This run uses the IHP SG13G2 PDK with a modified .lib file. The gates' delay, capacitance and power values were changed, so the results differ from those of the original IHP SG13G2. The other PDK files (.lef, .gds, wire RC) are unchanged.

==> src/rtl/alu_seq.sv <==
// Registered WIDTH-bit ALU with valid/ready handshake and iterative shift-add multiplier.
// Define ALU_FAST_MUL_EN to replace the iterative multiplier with a single-cycle multiply.
module alu_seq #(
  parameter  int unsigned WIDTH = 8,
  localparam int unsigned SHW   = $clog2(WIDTH)
) (
  input  logic             clk,
  input  logic             rst,
  input  logic             in_valid,
  output logic             in_ready,
  input  logic [3:0]       opcase,
  input  logic [SHW-1:0]   shiftamt,
  input  logic [WIDTH-1:0] a,
  input  logic [WIDTH-1:0] b,
  output logic             out_valid,
  input  logic             out_ready,
  output logic [WIDTH-1:0] out1,
  output logic [3:0]       flags
);

  typedef enum logic [1:0] {IDLE, MUL_BUSY, DONE} state_t;
  state_t state;

  logic [WIDTH-1:0] res;
  logic [WIDTH:0]   sum, diff;
  logic             z, gt, c, v, is_cmp, sub_v, accept;
`ifdef ALU_FAST_MUL_EN
  logic [2*WIDTH-1:0] prod;
`else
  logic [WIDTH-1:0]   mcand, mplier;
  logic [2*WIDTH-1:0] acc, acc_nxt;
  logic [SHW-1:0]     cnt;
  logic               is_mul;
`endif

  assign in_ready = (state == IDLE) || ((state == DONE) && out_ready);
  assign accept   = in_valid && in_ready;

  always_comb begin
    sum    = {1'b0, a} + {1'b0, b};
    diff   = {1'b0, a} - {1'b0, b};
    sub_v  = (a[WIDTH-1] != b[WIDTH-1]) && (diff[WIDTH-1] != a[WIDTH-1]);
    res    = '0;
    gt     = 1'b0;
    c      = 1'b0;
    v      = 1'b0;
    is_cmp = 1'b0;
`ifdef ALU_FAST_MUL_EN
    prod   = {{WIDTH{1'b0}}, a} * {{WIDTH{1'b0}}, b};
`endif
    case (opcase[2:0])
      3'b000: res = ~a;
      3'b001: res = a & b;
      3'b010: res = a | b;
      3'b011: begin
        if (opcase[3]) begin
          is_cmp = 1'b1;
          gt     = (a > b);
          c      = ~diff[WIDTH];
          v      = sub_v;
        end else begin
`ifdef ALU_FAST_MUL_EN
          res = prod[WIDTH-1:0];
          c   = |prod[2*WIDTH-1:WIDTH];
`endif
        end
      end
      3'b100: begin
        res = sum[WIDTH-1:0];
        c   = sum[WIDTH];
        v   = (a[WIDTH-1] == b[WIDTH-1]) && (sum[WIDTH-1] != a[WIDTH-1]);
      end
      3'b101: begin
        res = diff[WIDTH-1:0];
        c   = ~diff[WIDTH];
        v   = sub_v;
      end
      3'b110: res = opcase[3] ? $unsigned($signed(a) >>> shiftamt) : (a >> shiftamt);
      // Rotate: (a >> 1) >> ~s equals a >> (WIDTH - s) for s > 0 and yields 0 for s == 0.
      3'b111: res = opcase[3] ? ((a << shiftamt) | ((a >> 1) >> ~shiftamt)) : (a << shiftamt);
      default: res = '0;
    endcase
    z = is_cmp ? (a == b) : (res == '0);
  end

`ifndef ALU_FAST_MUL_EN
  assign is_mul  = (opcase == 4'b0011);
  assign acc_nxt = acc + (mplier[cnt] ? ({{WIDTH{1'b0}}, mcand} << cnt) : '0);
`endif

  always_ff @(posedge clk or posedge rst) begin
    if (rst) begin
      state     <= IDLE;
      out_valid <= 1'b0;
      out1      <= '0;
      flags     <= '0;
`ifndef ALU_FAST_MUL_EN
      acc       <= '0;
      cnt       <= '0;
      mcand     <= '0;
      mplier    <= '0;
`endif
    end else if (accept) begin
`ifndef ALU_FAST_MUL_EN
      if (is_mul) begin
        state     <= MUL_BUSY;
        out_valid <= 1'b0;
        acc       <= '0;
        cnt       <= '0;
        mcand     <= a;
        mplier    <= b;
      end else
`endif
      begin
        state     <= DONE;
        out_valid <= 1'b1;
        out1      <= res;
        flags     <= {v, c, gt, z};
      end
    end else begin
      case (state)
`ifndef ALU_FAST_MUL_EN
        MUL_BUSY: begin
          acc <= acc_nxt;
          cnt <= cnt + SHW'(1);
          if (cnt == SHW'(WIDTH - 1)) begin
            state     <= DONE;
            out_valid <= 1'b1;
            out1      <= acc_nxt[WIDTH-1:0];
            flags     <= {1'b0, |acc_nxt[2*WIDTH-1:WIDTH], 1'b0, ~|acc_nxt[WIDTH-1:0]};
          end
        end
`endif
        DONE: begin
          if (out_ready) begin
            state     <= IDLE;
            out_valid <= 1'b0;
          end
        end
        default: ;
      endcase
    end
  end

endmodule

==> config.mk <==
export PLATFORM = ihp-sg13g2
export DESIGN_NAME = alu_seq
export DESIGN_NICKNAME = d
export VERILOG_FILES = /design/src/rtl/alu_seq.sv
export SDC_FILE = /design/constraint.sdc
export NUM_CORES = 1
export LEC_CHECK = 0
export CAP_MARGIN = 10
export CORE_UTILIZATION = 66
export CTS_CLUSTER_DIAMETER = 120
export DETAILED_ROUTE_END_ITERATION = 10
export DONT_BUFFER_PORTS = 1
export LIB_FILES = /design/modified/sg13g2_stdcell_typ_1p20V_25C.lib
export PLACE_DENSITY_LB_ADDON = 0.25
export RECOVER_POWER = 50
export SLEW_MARGIN = 10
export SYNTH_ARGS = -nofsm -noshare
export SYNTH_HDL_FRONTEND = slang
export SYNTH_SLANG_ARGS = --single-unit
==> constraint.sdc <==
create_clock -name clk -period 3.1 [get_ports clk]
set_input_delay 0.62 -clock clk [delete_from_list [all_inputs] [get_ports clk]]
set_output_delay 0.62 -clock clk [all_outputs]
set_load 0.1 [all_outputs]
==> ihp-sg13g2_excerpts/config.mk <==
# Some lines of ihp-sg13g2/config.mk
# The design's config.mk overrides what is set with ?=.
export DONT_USE_CELLS += \
sg13g2_lgcp_1 \
sg13g2_sighold \
sg13g2_slgcp_1 \
sg13g2_dfrbp_2
export MIN_ROUTING_LAYER    ?= Metal2
export MAX_ROUTING_LAYER    ?= Metal5
==> ihp-sg13g2_excerpts/tech.lef <==
# Some lines of ihp-sg13g2/lef/sg13g2_tech.lef
LAYER Metal2
  TYPE ROUTING ;
  DIRECTION VERTICAL ;
  PITCH 0.48 ;
  WIDTH 0.20 ;
END Metal2
LAYER Metal3
  TYPE ROUTING ;
  DIRECTION HORIZONTAL ;
  PITCH 0.42 ;
  WIDTH 0.20 ;
END Metal3
LAYER Metal4
  TYPE ROUTING ;
  DIRECTION VERTICAL ;
  PITCH 0.48 ;
  WIDTH 0.20 ;
END Metal4
LAYER Metal5
  TYPE ROUTING ;
  DIRECTION HORIZONTAL ;
  PITCH 0.42 ;
  WIDTH 0.20 ;
END Metal5
# Some lines of ihp-sg13g2/lef/sg13g2_stdcell.lef
SITE CoreSite
  CLASS CORE ;
  SIZE 0.48 BY 3.78 ;
END CoreSite
==> ihp-sg13g2_excerpts/setRC.tcl <==
# Some lines of ihp-sg13g2/setRC.tcl
# Resistance in kohm and capacitance in pF, per um of wire. Final timing uses extracted values instead.
set_layer_rc -layer Metal2 -resistance 2.53519E-03 -capacitance 1.69121E-04
set_layer_rc -layer Metal3 -resistance 1.54329E-03 -capacitance 1.82832E-04
set_layer_rc -layer Metal4 -resistance 6.31424E-04 -capacitance 1.66454E-04
set_layer_rc -layer Metal5 -resistance 6.84051E-04 -capacitance 8.57431E-05
set_wire_rc -signal -resistance 2.07259E-03 -capacitance 1.73072E-04
set_wire_rc -clock -resistance 2.48603E-03 -capacitance 1.44812E-04
==> ihp-sg13g2_excerpts/modified/cells.lib <==
/* modified .lib (not the original values) */
/* An excerpt, not the whole library; the values are the modified ones that the flow read. Cells:
   for some kinds of gate, the type with the most instances after synthesis of the first run. Some
   cells of the worst setup path after synthesis of the first run are included. Delay tables are
   given for some arcs of that path, cut to the rows and columns near its slews and loads. Where
   several tables fit an arc's edges, the slowest sets its delay; tables that set no delay on this
   path are left out. The other tables are samples, cut to their first index points. Other cells,
   attributes and tables are omitted. */
/* /design/modified/sg13g2_stdcell_typ_1p20V_25C.lib (modified) */
library (sg13g2_stdcell_typ_1p20V_25C) {
  delay_model : table_lookup;
  capacitive_load_unit (1,pf);
  leakage_power_unit : "1pW";
  time_unit : "1ns";
  voltage_unit : "1V";
  input_threshold_pct_fall : 50;
  input_threshold_pct_rise : 50;
  nom_voltage : 1.2;
  output_threshold_pct_fall : 50;
  output_threshold_pct_rise : 50;
  slew_lower_threshold_pct_fall : 20;
  slew_lower_threshold_pct_rise : 20;
  slew_upper_threshold_pct_fall : 80;
  slew_upper_threshold_pct_rise : 80;
  power_lut_template (POWER_7x7ds1) {
    variable_1 : input_transition_time;
    variable_2 : total_output_net_capacitance;
  }
  lu_table_template (TIMING_DELAY_7x7ds1) {
    variable_1 : input_net_transition;
    variable_2 : total_output_net_capacitance;
  }
  power_lut_template (passive_POWER_7x1ds1) {
    variable_1 : input_transition_time;
  }
  cell (sg13g2_a21oi_1) {
    area : 9.072;
    cell_leakage_power : 137.372;
    pin (Y) {
      direction : "output";
      function : "!((A1*A2)+B1)";
    }
    pin (A1) {
      direction : "input";
      capacitance : 0.00334545;
    }
    pin (A2) {
      direction : "input";
      capacitance : 0.00338493;
    }
    pin (B1) {
      direction : "input";
      capacitance : 0.0031949;
    }
  }
  cell (sg13g2_a221oi_1) {
    area : 14.5152;
    pin (Y) {
      direction : "output";
      function : "!((A1*A2)+(B1*B2)+C1)";
      timing () {
        related_pin : "C1";
        timing_sense : negative_unate;
        timing_type : combinational;
        when : "(!A1 * !A2 * B1 * !B2)";
        cell_rise (TIMING_DELAY_7x7ds1) {
          index_1 ("0.0186, 0.0966, 0.174");
          index_2 ("0.001, 0.0234");
          values ( \
            "0.0809111, 0.303087", \
            "0.11868, 0.346039", \
            "0.145358, 0.388689" \
          );
        }
      }
    }
    pin (A1) {
      direction : "input";
      capacitance : 0.00329287;
    }
    pin (A2) {
      direction : "input";
      capacitance : 0.00333274;
    }
    pin (B1) {
      direction : "input";
      capacitance : 0.00324623;
    }
    pin (B2) {
      direction : "input";
      capacitance : 0.00335285;
    }
    pin (C1) {
      direction : "input";
      capacitance : 0.00317005;
    }
  }
  cell (sg13g2_and2_1) {
    area : 9.072;
    cell_leakage_power : 130.73;
    pin (X) {
      direction : "output";
      function : "(A*B)";
    }
    pin (A) {
      direction : "input";
      capacitance : 0.00305107;
    }
    pin (B) {
      direction : "input";
      capacitance : 0.00304334;
    }
  }
  cell (sg13g2_and4_1) {
    area : 14.5152;
    pin (X) {
      direction : "output";
      function : "(A*B*C*D)";
      timing () {
        related_pin : "D";
        timing_sense : positive_unate;
        timing_type : combinational;
        cell_rise (TIMING_DELAY_7x7ds1) {
          index_1 ("0.0186, 0.0966");
          index_2 ("0.001, 0.0234");
          values ( \
            "0.122909, 0.195813", \
            "0.147505, 0.220746" \
          );
        }
      }
    }
    pin (A) {
      direction : "input";
      capacitance : 0.00284372;
    }
    pin (B) {
      direction : "input";
      capacitance : 0.00299495;
    }
    pin (C) {
      direction : "input";
      capacitance : 0.00298943;
    }
    pin (D) {
      direction : "input";
      capacitance : 0.00299898;
    }
  }
  cell (sg13g2_buf_1) {
    area : 7.2576;
    cell_leakage_power : 99.2853;
    pin (X) {
      direction : "output";
      function : "A";
      timing () {
        related_pin : "A";
        timing_sense : positive_unate;
        timing_type : combinational;
        cell_rise (TIMING_DELAY_7x7ds1) {
          index_1 ("0.0186, 0.0966, 0.174");
          index_2 ("0.001, 0.0234");
          values ( \
            "0.0437368, 0.101477", \
            "0.0730174, 0.131321", \
            "0.0913334, 0.150286" \
          );
        }
      }
    }
    pin (A) {
      direction : "input";
      capacitance : 0.00271607;
    }
  }
  cell (sg13g2_dfrbpq_1) {
    area : 48.9888;
    cell_leakage_power : 290.994;
    pin (Q) {
      direction : "output";
      function : "IQ";
      timing () {
        related_pin : "CLK";
        timing_sense : non_unate;
        timing_type : rising_edge;
        cell_rise (TIMING_DELAY_7x7ds1) {
          index_1 ("0.0186, 0.0966");
          index_2 ("0.001, 0.0234, 0.039");
          values ( \
            "0.134428, 0.190538, 0.22779", \
            "0.166739, 0.223344, 0.260695" \
          );
        }
      }
    }
    pin (CLK) {
      direction : "input";
      capacitance : 0.00240962;
      internal_power () {
        rise_power (passive_POWER_7x1ds1) {
          index_1 ("0.0186, 0.0966");
          values ( \
            "0.00916884, 0.00884821" \
          );
        }
      }
    }
    pin (D) {
      direction : "input";
      capacitance : 0.00123507;
    }
    pin (RESET_B) {
      direction : "input";
      capacitance : 0.00442539;
    }
    ff (IQ,IQN) {
      clear : "RESET_B'";
      clocked_on : "CLK";
      next_state : "D";
    }
  }
  cell (sg13g2_inv_1) {
    area : 5.4432;
    cell_leakage_power : 44.7323;
    pin (Y) {
      direction : "output";
      function : "!(A)";
      timing () {
        related_pin : "A";
        timing_sense : negative_unate;
        timing_type : combinational;
        cell_fall (TIMING_DELAY_7x7ds1) {
          index_1 ("0.0186, 0.0966");
          index_2 ("0.001, 0.0234, 0.039");
          values ( \
            "0.0300245, 0.108944, 0.160978", \
            "0.0599231, 0.177953, 0.234778" \
          );
        }
      }
    }
    pin (A) {
      direction : "input";
      capacitance : 0.0025807;
    }
  }
  cell (sg13g2_mux2_1) {
    area : 18.144;
    cell_leakage_power : 172.437;
    pin (X) {
      direction : "output";
      function : "(!S*A0)+(S*A1)";
      timing () {
        related_pin : "A0";
        timing_sense : positive_unate;
        timing_type : combinational;
        cell_rise (TIMING_DELAY_7x7ds1) {
          index_1 ("0.0186, 0.0966");
          index_2 ("0.001, 0.0234");
          values ( \
            "0.0839835, 0.159055", \
            "0.121735, 0.19716" \
          );
        }
      }
      internal_power () {
        related_pin : "S";
        rise_power (POWER_7x7ds1) {
          index_1 ("0.0186, 0.0966, 0.174");
          index_2 ("0.001, 0.0234");
          values ( \
            "0.0061722, 0.00643101", \
            "0.00611009, 0.00635578", \
            "0.00608888, 0.00628642" \
          );
        }
      }
    }
    pin (A0) {
      direction : "input";
      capacitance : 0.00225225;
    }
    pin (A1) {
      direction : "input";
      capacitance : 0.00233653;
    }
    pin (S) {
      direction : "input";
      capacitance : 0.00409075;
    }
  }
  cell (sg13g2_nand2_1) {
    area : 7.2576;
    cell_leakage_power : 59.3093;
    pin (Y) {
      direction : "output";
      function : "!(A*B)";
      timing () {
        related_pin : "B";
        timing_sense : negative_unate;
        timing_type : combinational;
        cell_fall (TIMING_DELAY_7x7ds1) {
          index_1 ("0.174, 0.3294, 0.6408, 1.263, 2.5074");
          index_2 ("0.001, 0.0234, 0.039");
          values ( \
            "0.0687932, 0.182614, 0.245522", \
            "0.0858698, 0.230255, 0.301035", \
            "0.108554, 0.304384, 0.391573", \
            "0.140789, 0.413987, 0.52864", \
            "0.188033, 0.564316, 0.726419" \
          );
        }
      }
    }
    pin (A) {
      direction : "input";
      capacitance : 0.00268391;
    }
    pin (B) {
      direction : "input";
      capacitance : 0.00276965;
    }
  }
  cell (sg13g2_nor2_1) {
    area : 7.2576;
    cell_leakage_power : 77.9481;
    pin (Y) {
      direction : "output";
      function : "!(A+B)";
      timing () {
        related_pin : "B";
        timing_sense : negative_unate;
        timing_type : combinational;
        cell_rise (TIMING_DELAY_7x7ds1) {
          index_1 ("0.0186, 0.0966");
          index_2 ("0.001, 0.0234, 0.039");
          values ( \
            "0.0304816, 0.14438, 0.22186", \
            "0.0501537, 0.174742, 0.252308" \
          );
        }
      }
    }
    pin (A) {
      direction : "input";
      capacitance : 0.00310149;
    }
    pin (B) {
      direction : "input";
      capacitance : 0.00297744;
    }
  }
  cell (sg13g2_o21ai_1) {
    area : 9.072;
    cell_leakage_power : 83.5824;
    pin (Y) {
      direction : "output";
      function : "!((A1+A2)*B1)";
      timing () {
        related_pin : "A2";
        timing_sense : negative_unate;
        timing_type : combinational;
        cell_rise (TIMING_DELAY_7x7ds1) {
          index_1 ("0.0186, 0.0966");
          index_2 ("0.001, 0.0234");
          values ( \
            "0.0602383, 0.222855", \
            "0.0905343, 0.259552" \
          );
        }
      }
      internal_power () {
        related_pin : "B1";
        rise_power (POWER_7x7ds1) {
          index_1 ("0.0186, 0.0966, 0.174");
          index_2 ("0.001, 0.0234, 0.039");
          values ( \
            "0.00105295, 0.00137225, 0.00136751", \
            "0.00095759, 0.0012255, 0.00124973", \
            "0.00104978, 0.00113556, 0.00122034" \
          );
        }
      }
    }
    pin (A1) {
      direction : "input";
      capacitance : 0.00296696;
    }
    pin (A2) {
      direction : "input";
      capacitance : 0.00293973;
    }
    pin (B1) {
      direction : "input";
      capacitance : 0.00282447;
    }
  }
  cell (sg13g2_or2_1) {
    area : 9.072;
    cell_leakage_power : 82.7244;
    pin (X) {
      direction : "output";
      function : "(A+B)";
      timing () {
        related_pin : "A";
        timing_sense : positive_unate;
        timing_type : combinational;
        cell_rise (TIMING_DELAY_7x7ds1) {
          index_1 ("0.0186, 0.0966, 0.174");
          index_2 ("0.001, 0.0234");
          values ( \
            "0.0890594, 0.193299", \
            "0.147778, 0.252844", \
            "0.185645, 0.292085" \
          );
        }
      }
    }
    pin (A) {
      direction : "input";
      capacitance : 0.00288844;
    }
    pin (B) {
      direction : "input";
      capacitance : 0.00268763;
    }
  }
  cell (sg13g2_xnor2_1) {
    area : 14.5152;
    cell_leakage_power : 149.971;
    pin (Y) {
      direction : "output";
      function : "!(A^B)";
      timing () {
        related_pin : "A";
        timing_sense : non_unate;
        timing_type : combinational;
        cell_rise (TIMING_DELAY_7x7ds1) {
          index_1 ("0.0186, 0.0966");
          index_2 ("0.001, 0.0234");
          values ( \
            "0.0707149, 0.24234", \
            "0.106519, 0.284158" \
          );
        }
      }
    }
    pin (A) {
      direction : "input";
      capacitance : 0.00607153;
    }
    pin (B) {
      direction : "input";
      capacitance : 0.00549537;
    }
  }
}
The following results are with the modified .lib, not the original.
# Use of the excerpt's cells after synthesis of the first run
# synth_cells_by_type
cell	n	area_um2
o21ai_1	100	907.2
nand2_1	66	479.0
nor2_1	58	420.9
buf_1	50	362.9
dfrbpq_1	49	2400.5
a21oi_1	47	426.4
inv_1	36	196.0
mux2_1	32	580.6
xnor2_1	22	319.3
and2_1	17	154.2
a221oi_1	14	203.2
or2_1	14	127.0
and4_1	5	72.6
other types (21)	193	2582.8
all cells	703	9232.6

# Worst setup path after synthesis of the first run, arc by arc
# OpenSTA, ideal clock, no wires.
# synth_path_start
kind	input to register
port_arrival_ns	0.6200
# synth_arcs
cell	pins	edge_in_out	in_slew_ns	load_pF	cell_delay_ns
inv_1	A -> Y	rise -> fall	0.0000	0.0033	0.0301
a21oi_1	A2 -> Y	fall -> rise	0.0206	0.1094	0.9108
nand2_1	B -> Y	rise -> fall	1.2140	0.0243	0.4120
a21oi_1	B1 -> Y	fall -> rise	0.2976	0.0029	0.1621
o21ai_1	B1 -> Y	rise -> fall	0.1269	0.0031	0.0690
a221oi_1	C1 -> Y	fall -> rise	0.0551	0.0050	0.1386
nand2_1	B -> Y	rise -> fall	0.1793	0.0029	0.0791
nor2_1	B -> Y	fall -> rise	0.0452	0.0031	0.0480
and4_1	D -> X	rise -> rise	0.0424	0.0029	0.1366
nand4_1	D -> Y	rise -> fall	0.0357	0.0028	0.0956
o21ai_1	A2 -> Y	fall -> rise	0.0838	0.0023	0.0952
mux2_1	A0 -> X	rise -> rise	0.0712	0.0012	0.1102
# synth_capture
t_arrival_ns	2.9074
required_time_ns	2.9934
setup_slack_ns	0.0860

The following results are with the modified .lib, not the original.
==> results of run 1 <==
## metrics by stage
stage          utilization, %  power [mW]  cells  area, um2  setup slack (ns)
2_1_floorplan               -        1.93    703       9230            0.0860
3_3_place_gp             67.5        2.06    681       9010             0.332
3_5_place_dp             67.5        2.10    681       9010             0.194
4_1_cts                  68.8        2.33    697       9180             0.226
5_1_grt                  68.9        2.47    699       9190            0.0112
6_report                 68.9        2.33    699       9190             0.259
## synthesized netlist by cell type
master,n
and3_2,1
nand3_1,28
nand2b_1,20
xnor2_1,22
nand3b_1,7
nor3_1,21
a21o_1,14
nand2_1,66
buf_8,1
nor2_1,58
and4_1,5
or4_1,3
a21oi_1,47
a221oi_1,14
a22oi_1,24
buf_1,50
nor2b_1,19
or3_1,6
nand4_1,6
or2_1,14
o21ai_1,100
buf_16,1
buf_4,2
buf_2,1
nor4_1,4
and3_1,2
dfrbpq_1,49
mux2_1,32
xor2_1,13
nor3_2,2
a21oi_2,1
and2_1,17
mux4_1,17
inv_1,36
## final cells by class
class / instances / area [um2]
Sequential cell: 49 / 2400
Fill cell: 695 / 4140
Clock inverter: 7 / 38.1
Multi-Input combinational cell: 563 / 6170
Timing Repair Buffer: 35 / 259
Clock buffer: 9 / 131
Inverter: 36 / 196
## report_power, final
group	total, mW	switching, mW	internal [mW]
Clock	0.232	0.139	0.0930
Combinational	0.801	0.492	0.309
Sequential	1.30	0.360	0.939
Total	2.33	0.991	1.34
## routing by layer
layer | part of all wire, % | wire (um) | up-vias | track usage (%)
Metal2 | 53 | 9970 | 2376 | 30.7
Metal3 | 40 | 7440 | 250 | 14.7
Metal4 | 7.4 | 1400 | 2 | 0.175
Metal1 | - | - | 2527 | -
Metal5 | 0.080 | 15 | - | 0
## layout by cell type (no fill, tap or decap)
master,synthesis,layout
nor3_2,2,2
a21oi_1,47,47
a21oi_2,1,1
nand3b_1,7,7
xor2_1,13,13
nand4_1,6,6
dfrbpq_1,49,49
or4_1,3,3
xnor2_1,22,22
nor2_1,58,58
o21ai_1,100,100
or3_1,6,6
nor3_1,21,21
nand2_1,66,66
and3_1,2,2
buf_4,2,9
buf_1,50,32
mux2_1,32,32
or2_1,14,14
and4_1,5,5
inv_1,36,43
nor4_1,4,4
nor2b_1,19,19
a21o_1,14,14
a22oi_1,24,24
and3_2,1,1
buf_2,1,3
nand2b_1,20,20
nand3_1,28,28
and2_1,17,17
mux4_1,17,17
a221oi_1,14,14
## registers in the layout, summed over array words and instances, names as in the netlist
register,cells
out1,8
out_valid,1
state,1
cnt,3
acc,16
mplier,8
mcand,8
flags,4
## logic make-up (layout without fill, tap and decap cells)
kind of cell / after synthesis / in the layout / synth area share, %
XOR/XNOR: 35 / 35 / 5.50
AO/OA/AOI/OAI: 200 / 200 / 21.5
multiplexers: 49 / 49 / 13.3
buffers and inverters: 91 / 87 / 7.21
flip-flops: 49 / 49 / 26.0
AND/OR/NAND/NOR: 279 / 279 / 26.4
## worst paths after layout
check | from | end | slack, ns | depth (start not counted)
max | cnt[0] | flags[2] | 0.26 | 14
min | mplier[4] | mplier[4] | 0.26 | 2
max reg2reg | cnt[0] | flags[2] | 0.26 | 14
min reg2reg | mplier[4] | mplier[4] | 0.26 | 2
max in group asynchronous | rst | mcand[1] | 1.69 | 4
min in group asynchronous | rst | acc[13] | 0.78 | 1
## worst register-to-register path: cells and delay by family (launching register included)
| family | cells | stage delay [ns] |
|---|---|---|
| flip-flops | 1 | 0.21 |
| XOR/XNOR | 1 | 0.29 |
| AND/OR/NAND/NOR | 5 | 0.76 |
| AO/OA/AOI/OAI | 6 | 1.15 |
| buffers and inverters | 2 | 0.29 |
==> metrics.csv, run 1 <==
metric;value;unit
Reg clk slew, reported paths;0.04;ns
buffers added on ports;0;
RSZ-0062 raised after global routing;false;
CP startpoint kind;flip-flop;
Slew Limit Fails;0;
cts repair resizes;0;
critical path's largest stage delay;0.36;ns
First DRT Iteration DRCs;561;
synthesized area per cell;13.1;um2
antenna viol nets, final;0;
Syn Nets;730;
sequential fraction of the synthesis area;26.0;%
mapped cell area;9230;um2
Setup CP Type;reg2reg;
die height;153;um
fin crit period;2.84;ns
Clock Root Buffer;buf_4;
Post-CTS Setup Bufs;0;
core region area;13300;um2
largest net degree at the start of global routing;25;
total gr overflow;0;
clk_skew;0.00820;ns
Max VDD drop;2740;uV
TNS Setup;0;ns
DRC;0;
wire per inst;26.9;um
Area Growth Syn to Fin;-0.452;%
Routed WL;18800;um
Die ar.;23500;um2
initial antenna violation count;0;
crit-path max FO;8;
n_diodes;0;
number of library cell types mapped by synthesis;34;
relative slew slack;80.5;%
initial core utilization;69.2;%
I/O pin count;41;
clk buf depth;2;
number of max-cap violations;0;
CP Data Required Time;3.18;ns
drt first pass iters;5;
Worst path slowest cell;or4_1;
Yosys warning count;1;
post-DP HPWL;15200;um
Clk Latency, worst-skew pair;0.20;ns
PD cells;254;nW/um2
largest delay contributor family on the critical path;compound AO/OA/AOI/OAI gates;
Final Hold Fails;0;
crit-path cells;buf_2 -> nor2b_1 -> a22oi_1 -> buf_1 -> nor2_1 -> or4_1 -> a21oi_1 -> nor3_2 -> a221oi_1 -> xor2_1 -> a21oi_1 -> o21ai_1 -> and4_1 -> a221oi_1;
Worst-Margin Slew;0.488;ns
Critical Path AT;2.92;ns
Hold-fix buffers, CTS;0;
global-route wire length before repair;30700;um
H-tree depth;3;
CTS buffer count;9;
worst hold slack;0.264;ns
gr usage total;10.9;%
TritonCTS clock tree;done;
leakage power;282;nW
clock sinks;49;
Synth top area share;26.0;%
leading area contributor after synthesis;dfrbpq_1;
Nets;721;
Hold Path Class;reg2reg;
critical path endpoint category;flip-flop;
#FFs+latches synth;49;
num rows;30;
DR vias;5155;
drt via density;7.37;
GPL Wtd Cong;0.524;
share of layout cells above drive strength 1;2.29;%
cells after synthesis;703;
Max Clk Rate;352;MHz
Die Wd;153;um
vias in the first global route;4820;
synth top area cells;dfrbpq_1 26%, o21ai_1 9.8%, mux4_1 7.0%;
n_taps;0;
period utilization;91.6;%
outcome;finished, final reports clean;
max-fanout violation count;0;
Buf/Inv on CP;2;
Final setup viols;0;
(Power assumes the default switching activity.)
==> run 2, diff against run 1 <==
MAX_ROUTING_LAYER = Metal4   (was default)
The following results are with the modified .lib, not the original.
==> metrics.csv, run 2 (same netlist as run 1, synthesis figures left out) <==
metric;value;unit;change
outcome;finished, final reports clean;;
Post-CTS Setup Bufs;0;;unchanged
GR peak layer;Metal2;;
Max Clk Rate;348;MHz;-1.0%
GPL Wtd Cong;0.653;;+25%
clk buf depth;2;;unchanged
Routed WL;18800;um;about the same
CP startpoint kind;flip-flop;;
Slew Limit Fails;0;;unchanged
First DRT Iteration DRCs;577;;+2.9%
max reg flops;16;;unchanged
Buf/Inv on CP;2;;unchanged
Hold Startpoint;mplier[4];;
crit-path max FO;8;;unchanged
n_taps;0;;unchanged
Final setup viols;0;;unchanged
share of layout cells above drive strength 1;2.29;%;unchanged
DRC;0;;unchanged
reg2reg path depth;14;;unchanged
Metal2 Resource Use GR;30.9;%;+0.19 points
WP depth;14;;unchanged
Clock Root Buffer;buf_4;;
die height;153;um;unchanged
Die Wd;153;um;unchanged
buffers added on ports;0;;unchanged
most common cell after layout, fill and taps aside;o21ai_1;;
RSZ-0062 raised after global routing;false;;
largest net degree at the start of global routing;25;;unchanged
Hold-fix buffers, CTS;0;;unchanged
DR vias;5136;;-0.37%
vias in the first global route;4819;;-0.021%
gr usage total;15.1;%;+4.3 points
Worst-Margin Slew;0.490;ns;+0.00164 ns
R2R Path Start;cnt[0];;
Filler Cell Count;695;;unchanged
WHS Path Cells;2;;unchanged
Nets;721;;unchanged
number of max-cap violations;0;;unchanged
CTS buffer count;9;;unchanged
GR Layer Usage Metal4;0.175;%;unchanged
core region area;13300;um2;unchanged
most frequent cells in the layout;100 x o21ai_1, 66 x nand2_1, 58 x nor2_1;;
critical path's largest stage delay;0.36;ns;about the same
reg2reg end;flags[2];;
Critical Path AT;2.95;ns;+0.03 ns
reg2reg setup slack;0.23;ns;-0.03 ns
clock sinks;49;;unchanged
Setup CP Type;reg2reg;;
fin crit period;2.87;ns;+0.0298 ns
crit-path cells;buf_2 -> nor2b_1 -> a22oi_1 -> buf_1 -> nor2_1 -> or4_1 -> a21oi_1 -> nor3_2 -> a221oi_1 -> xor2_1 -> a21oi_1 -> o21ai_1 -> and4_1 -> a221oi_1;;
leakage power;282;nW;unchanged
post-DP HPWL;15200;um;unchanged
Pwr Total;2.34;mW;+0.14%
Worst path slowest cell;or4_1;;
Die ar.;23500;um2;unchanged
initial antenna violation count;0;;unchanged
clk_skew;0.00759;ns;-0.000604 ns
TNS Setup;0;ns;unchanged
hold endpoint;mplier[4];;
TritonCTS clock tree;done;;
largest delay contributor family on the critical path;compound AO/OA/AOI/OAI gates;;
drt via density;7.35;;-0.37%
Biggest register;acc;;
Clk Latency, worst-skew pair;0.20;ns;about the same
antenna viol nets, final;0;;unchanged
I/O pin count;41;;unchanged
GRT Metal3 Usage;14.5;%;-0.12 points
cts repair resizes;0;;unchanged
n_diodes;0;;unchanged
max-fanout violation count;0;;unchanged
global-route wire length before repair;30700;um;+0.17%
Max VDD drop;2740;uV;+0.17%
num rows;30;;unchanged
H-tree depth;3;;unchanged
relative slew slack;80.5;%;about the same
drt first pass iters;4;;-1
Final Hold Fails;0;;unchanged
total gr overflow;0;;unchanged
CP Data Required Time;3.18;ns;about the same
Area Growth Syn to Fin;-0.452;%;unchanged
Hold Path Class;reg2reg;;
Reg clk slew, reported paths;0.04;ns;about the same
period utilization;92.6;%;+0.96 points
initial core utilization;69.2;%;unchanged
PD cells;254;nW/um2;+0.14%
wire per inst;26.9;um;about the same
critical path endpoint category;flip-flop;;
## run 2: how the worst max path moves through the flow
stage,slack (ns),end,start
2_1_floorplan,0.09,flags[0],out_ready
5_1_grt,0.01,flags[2],cnt[0]
3_3_place_gp,0.33,flags[0],b[0]
4_1_cts,0.23,flags[2],cnt[0]
3_5_place_dp,0.19,flags[2],cnt[0]
6_report,0.23,flags[2],cnt[0]
## run 2: worst min-delay path: cells and delay by family (launching register included)
kind / cells / cell delay [ns]
DFF: 1 / 0.16
AOI/OAI and AO/OA: 1 / 0.04
and+or+nand+nor: 1 / 0.03
## run 2: where the power goes
| group | switching (mW) | total (mW) | internal, mW |
|---|---|---|---|
| combinational | 0.495 | 0.804 | 0.309 |
| clock | 0.138 | 0.231 | 0.0930 |
| sequential | 0.361 | 1.30 | 0.939 |
| total | 0.994 | 2.34 | 1.34 |
## run 2: cell type report
| type | count | area (um2) | area share (%) |
|---|---|---|---|
| Multi-Input combinational cell | 563 | 6170 | 67.1 |
| Clock buffer | 9 | 131 | 1.42 |
| Timing Repair Buffer | 35 | 259 | 2.82 |
| Sequential cell | 49 | 2400 | 26.1 |
| Inverter | 36 | 196 | 2.13 |
| Clock inverter | 7 | 38.1 | 0.415 |
## run 2: through the flow
step	util (%)	instance area, um2	hold WS, ns	cells	setup slack, ns
2_1_floorplan	-	9230	0.227	703	0.0860
3_3_place_gp	67.5	9010	0.240	681	0.332
3_5_place_dp	67.5	9010	0.253	681	0.194
4_1_cts	68.8	9180	0.263	697	0.226
5_1_grt	68.9	9190	0.285	699	0.0114
6_report	68.9	9190	0.263	699	0.230
## run 2: layer usage
layer   routed length [um]  vias up
Metal4                1300        0
Metal3                7450      231
Metal5                   0        -
Metal2               10100     2375
Metal1                   -     2530
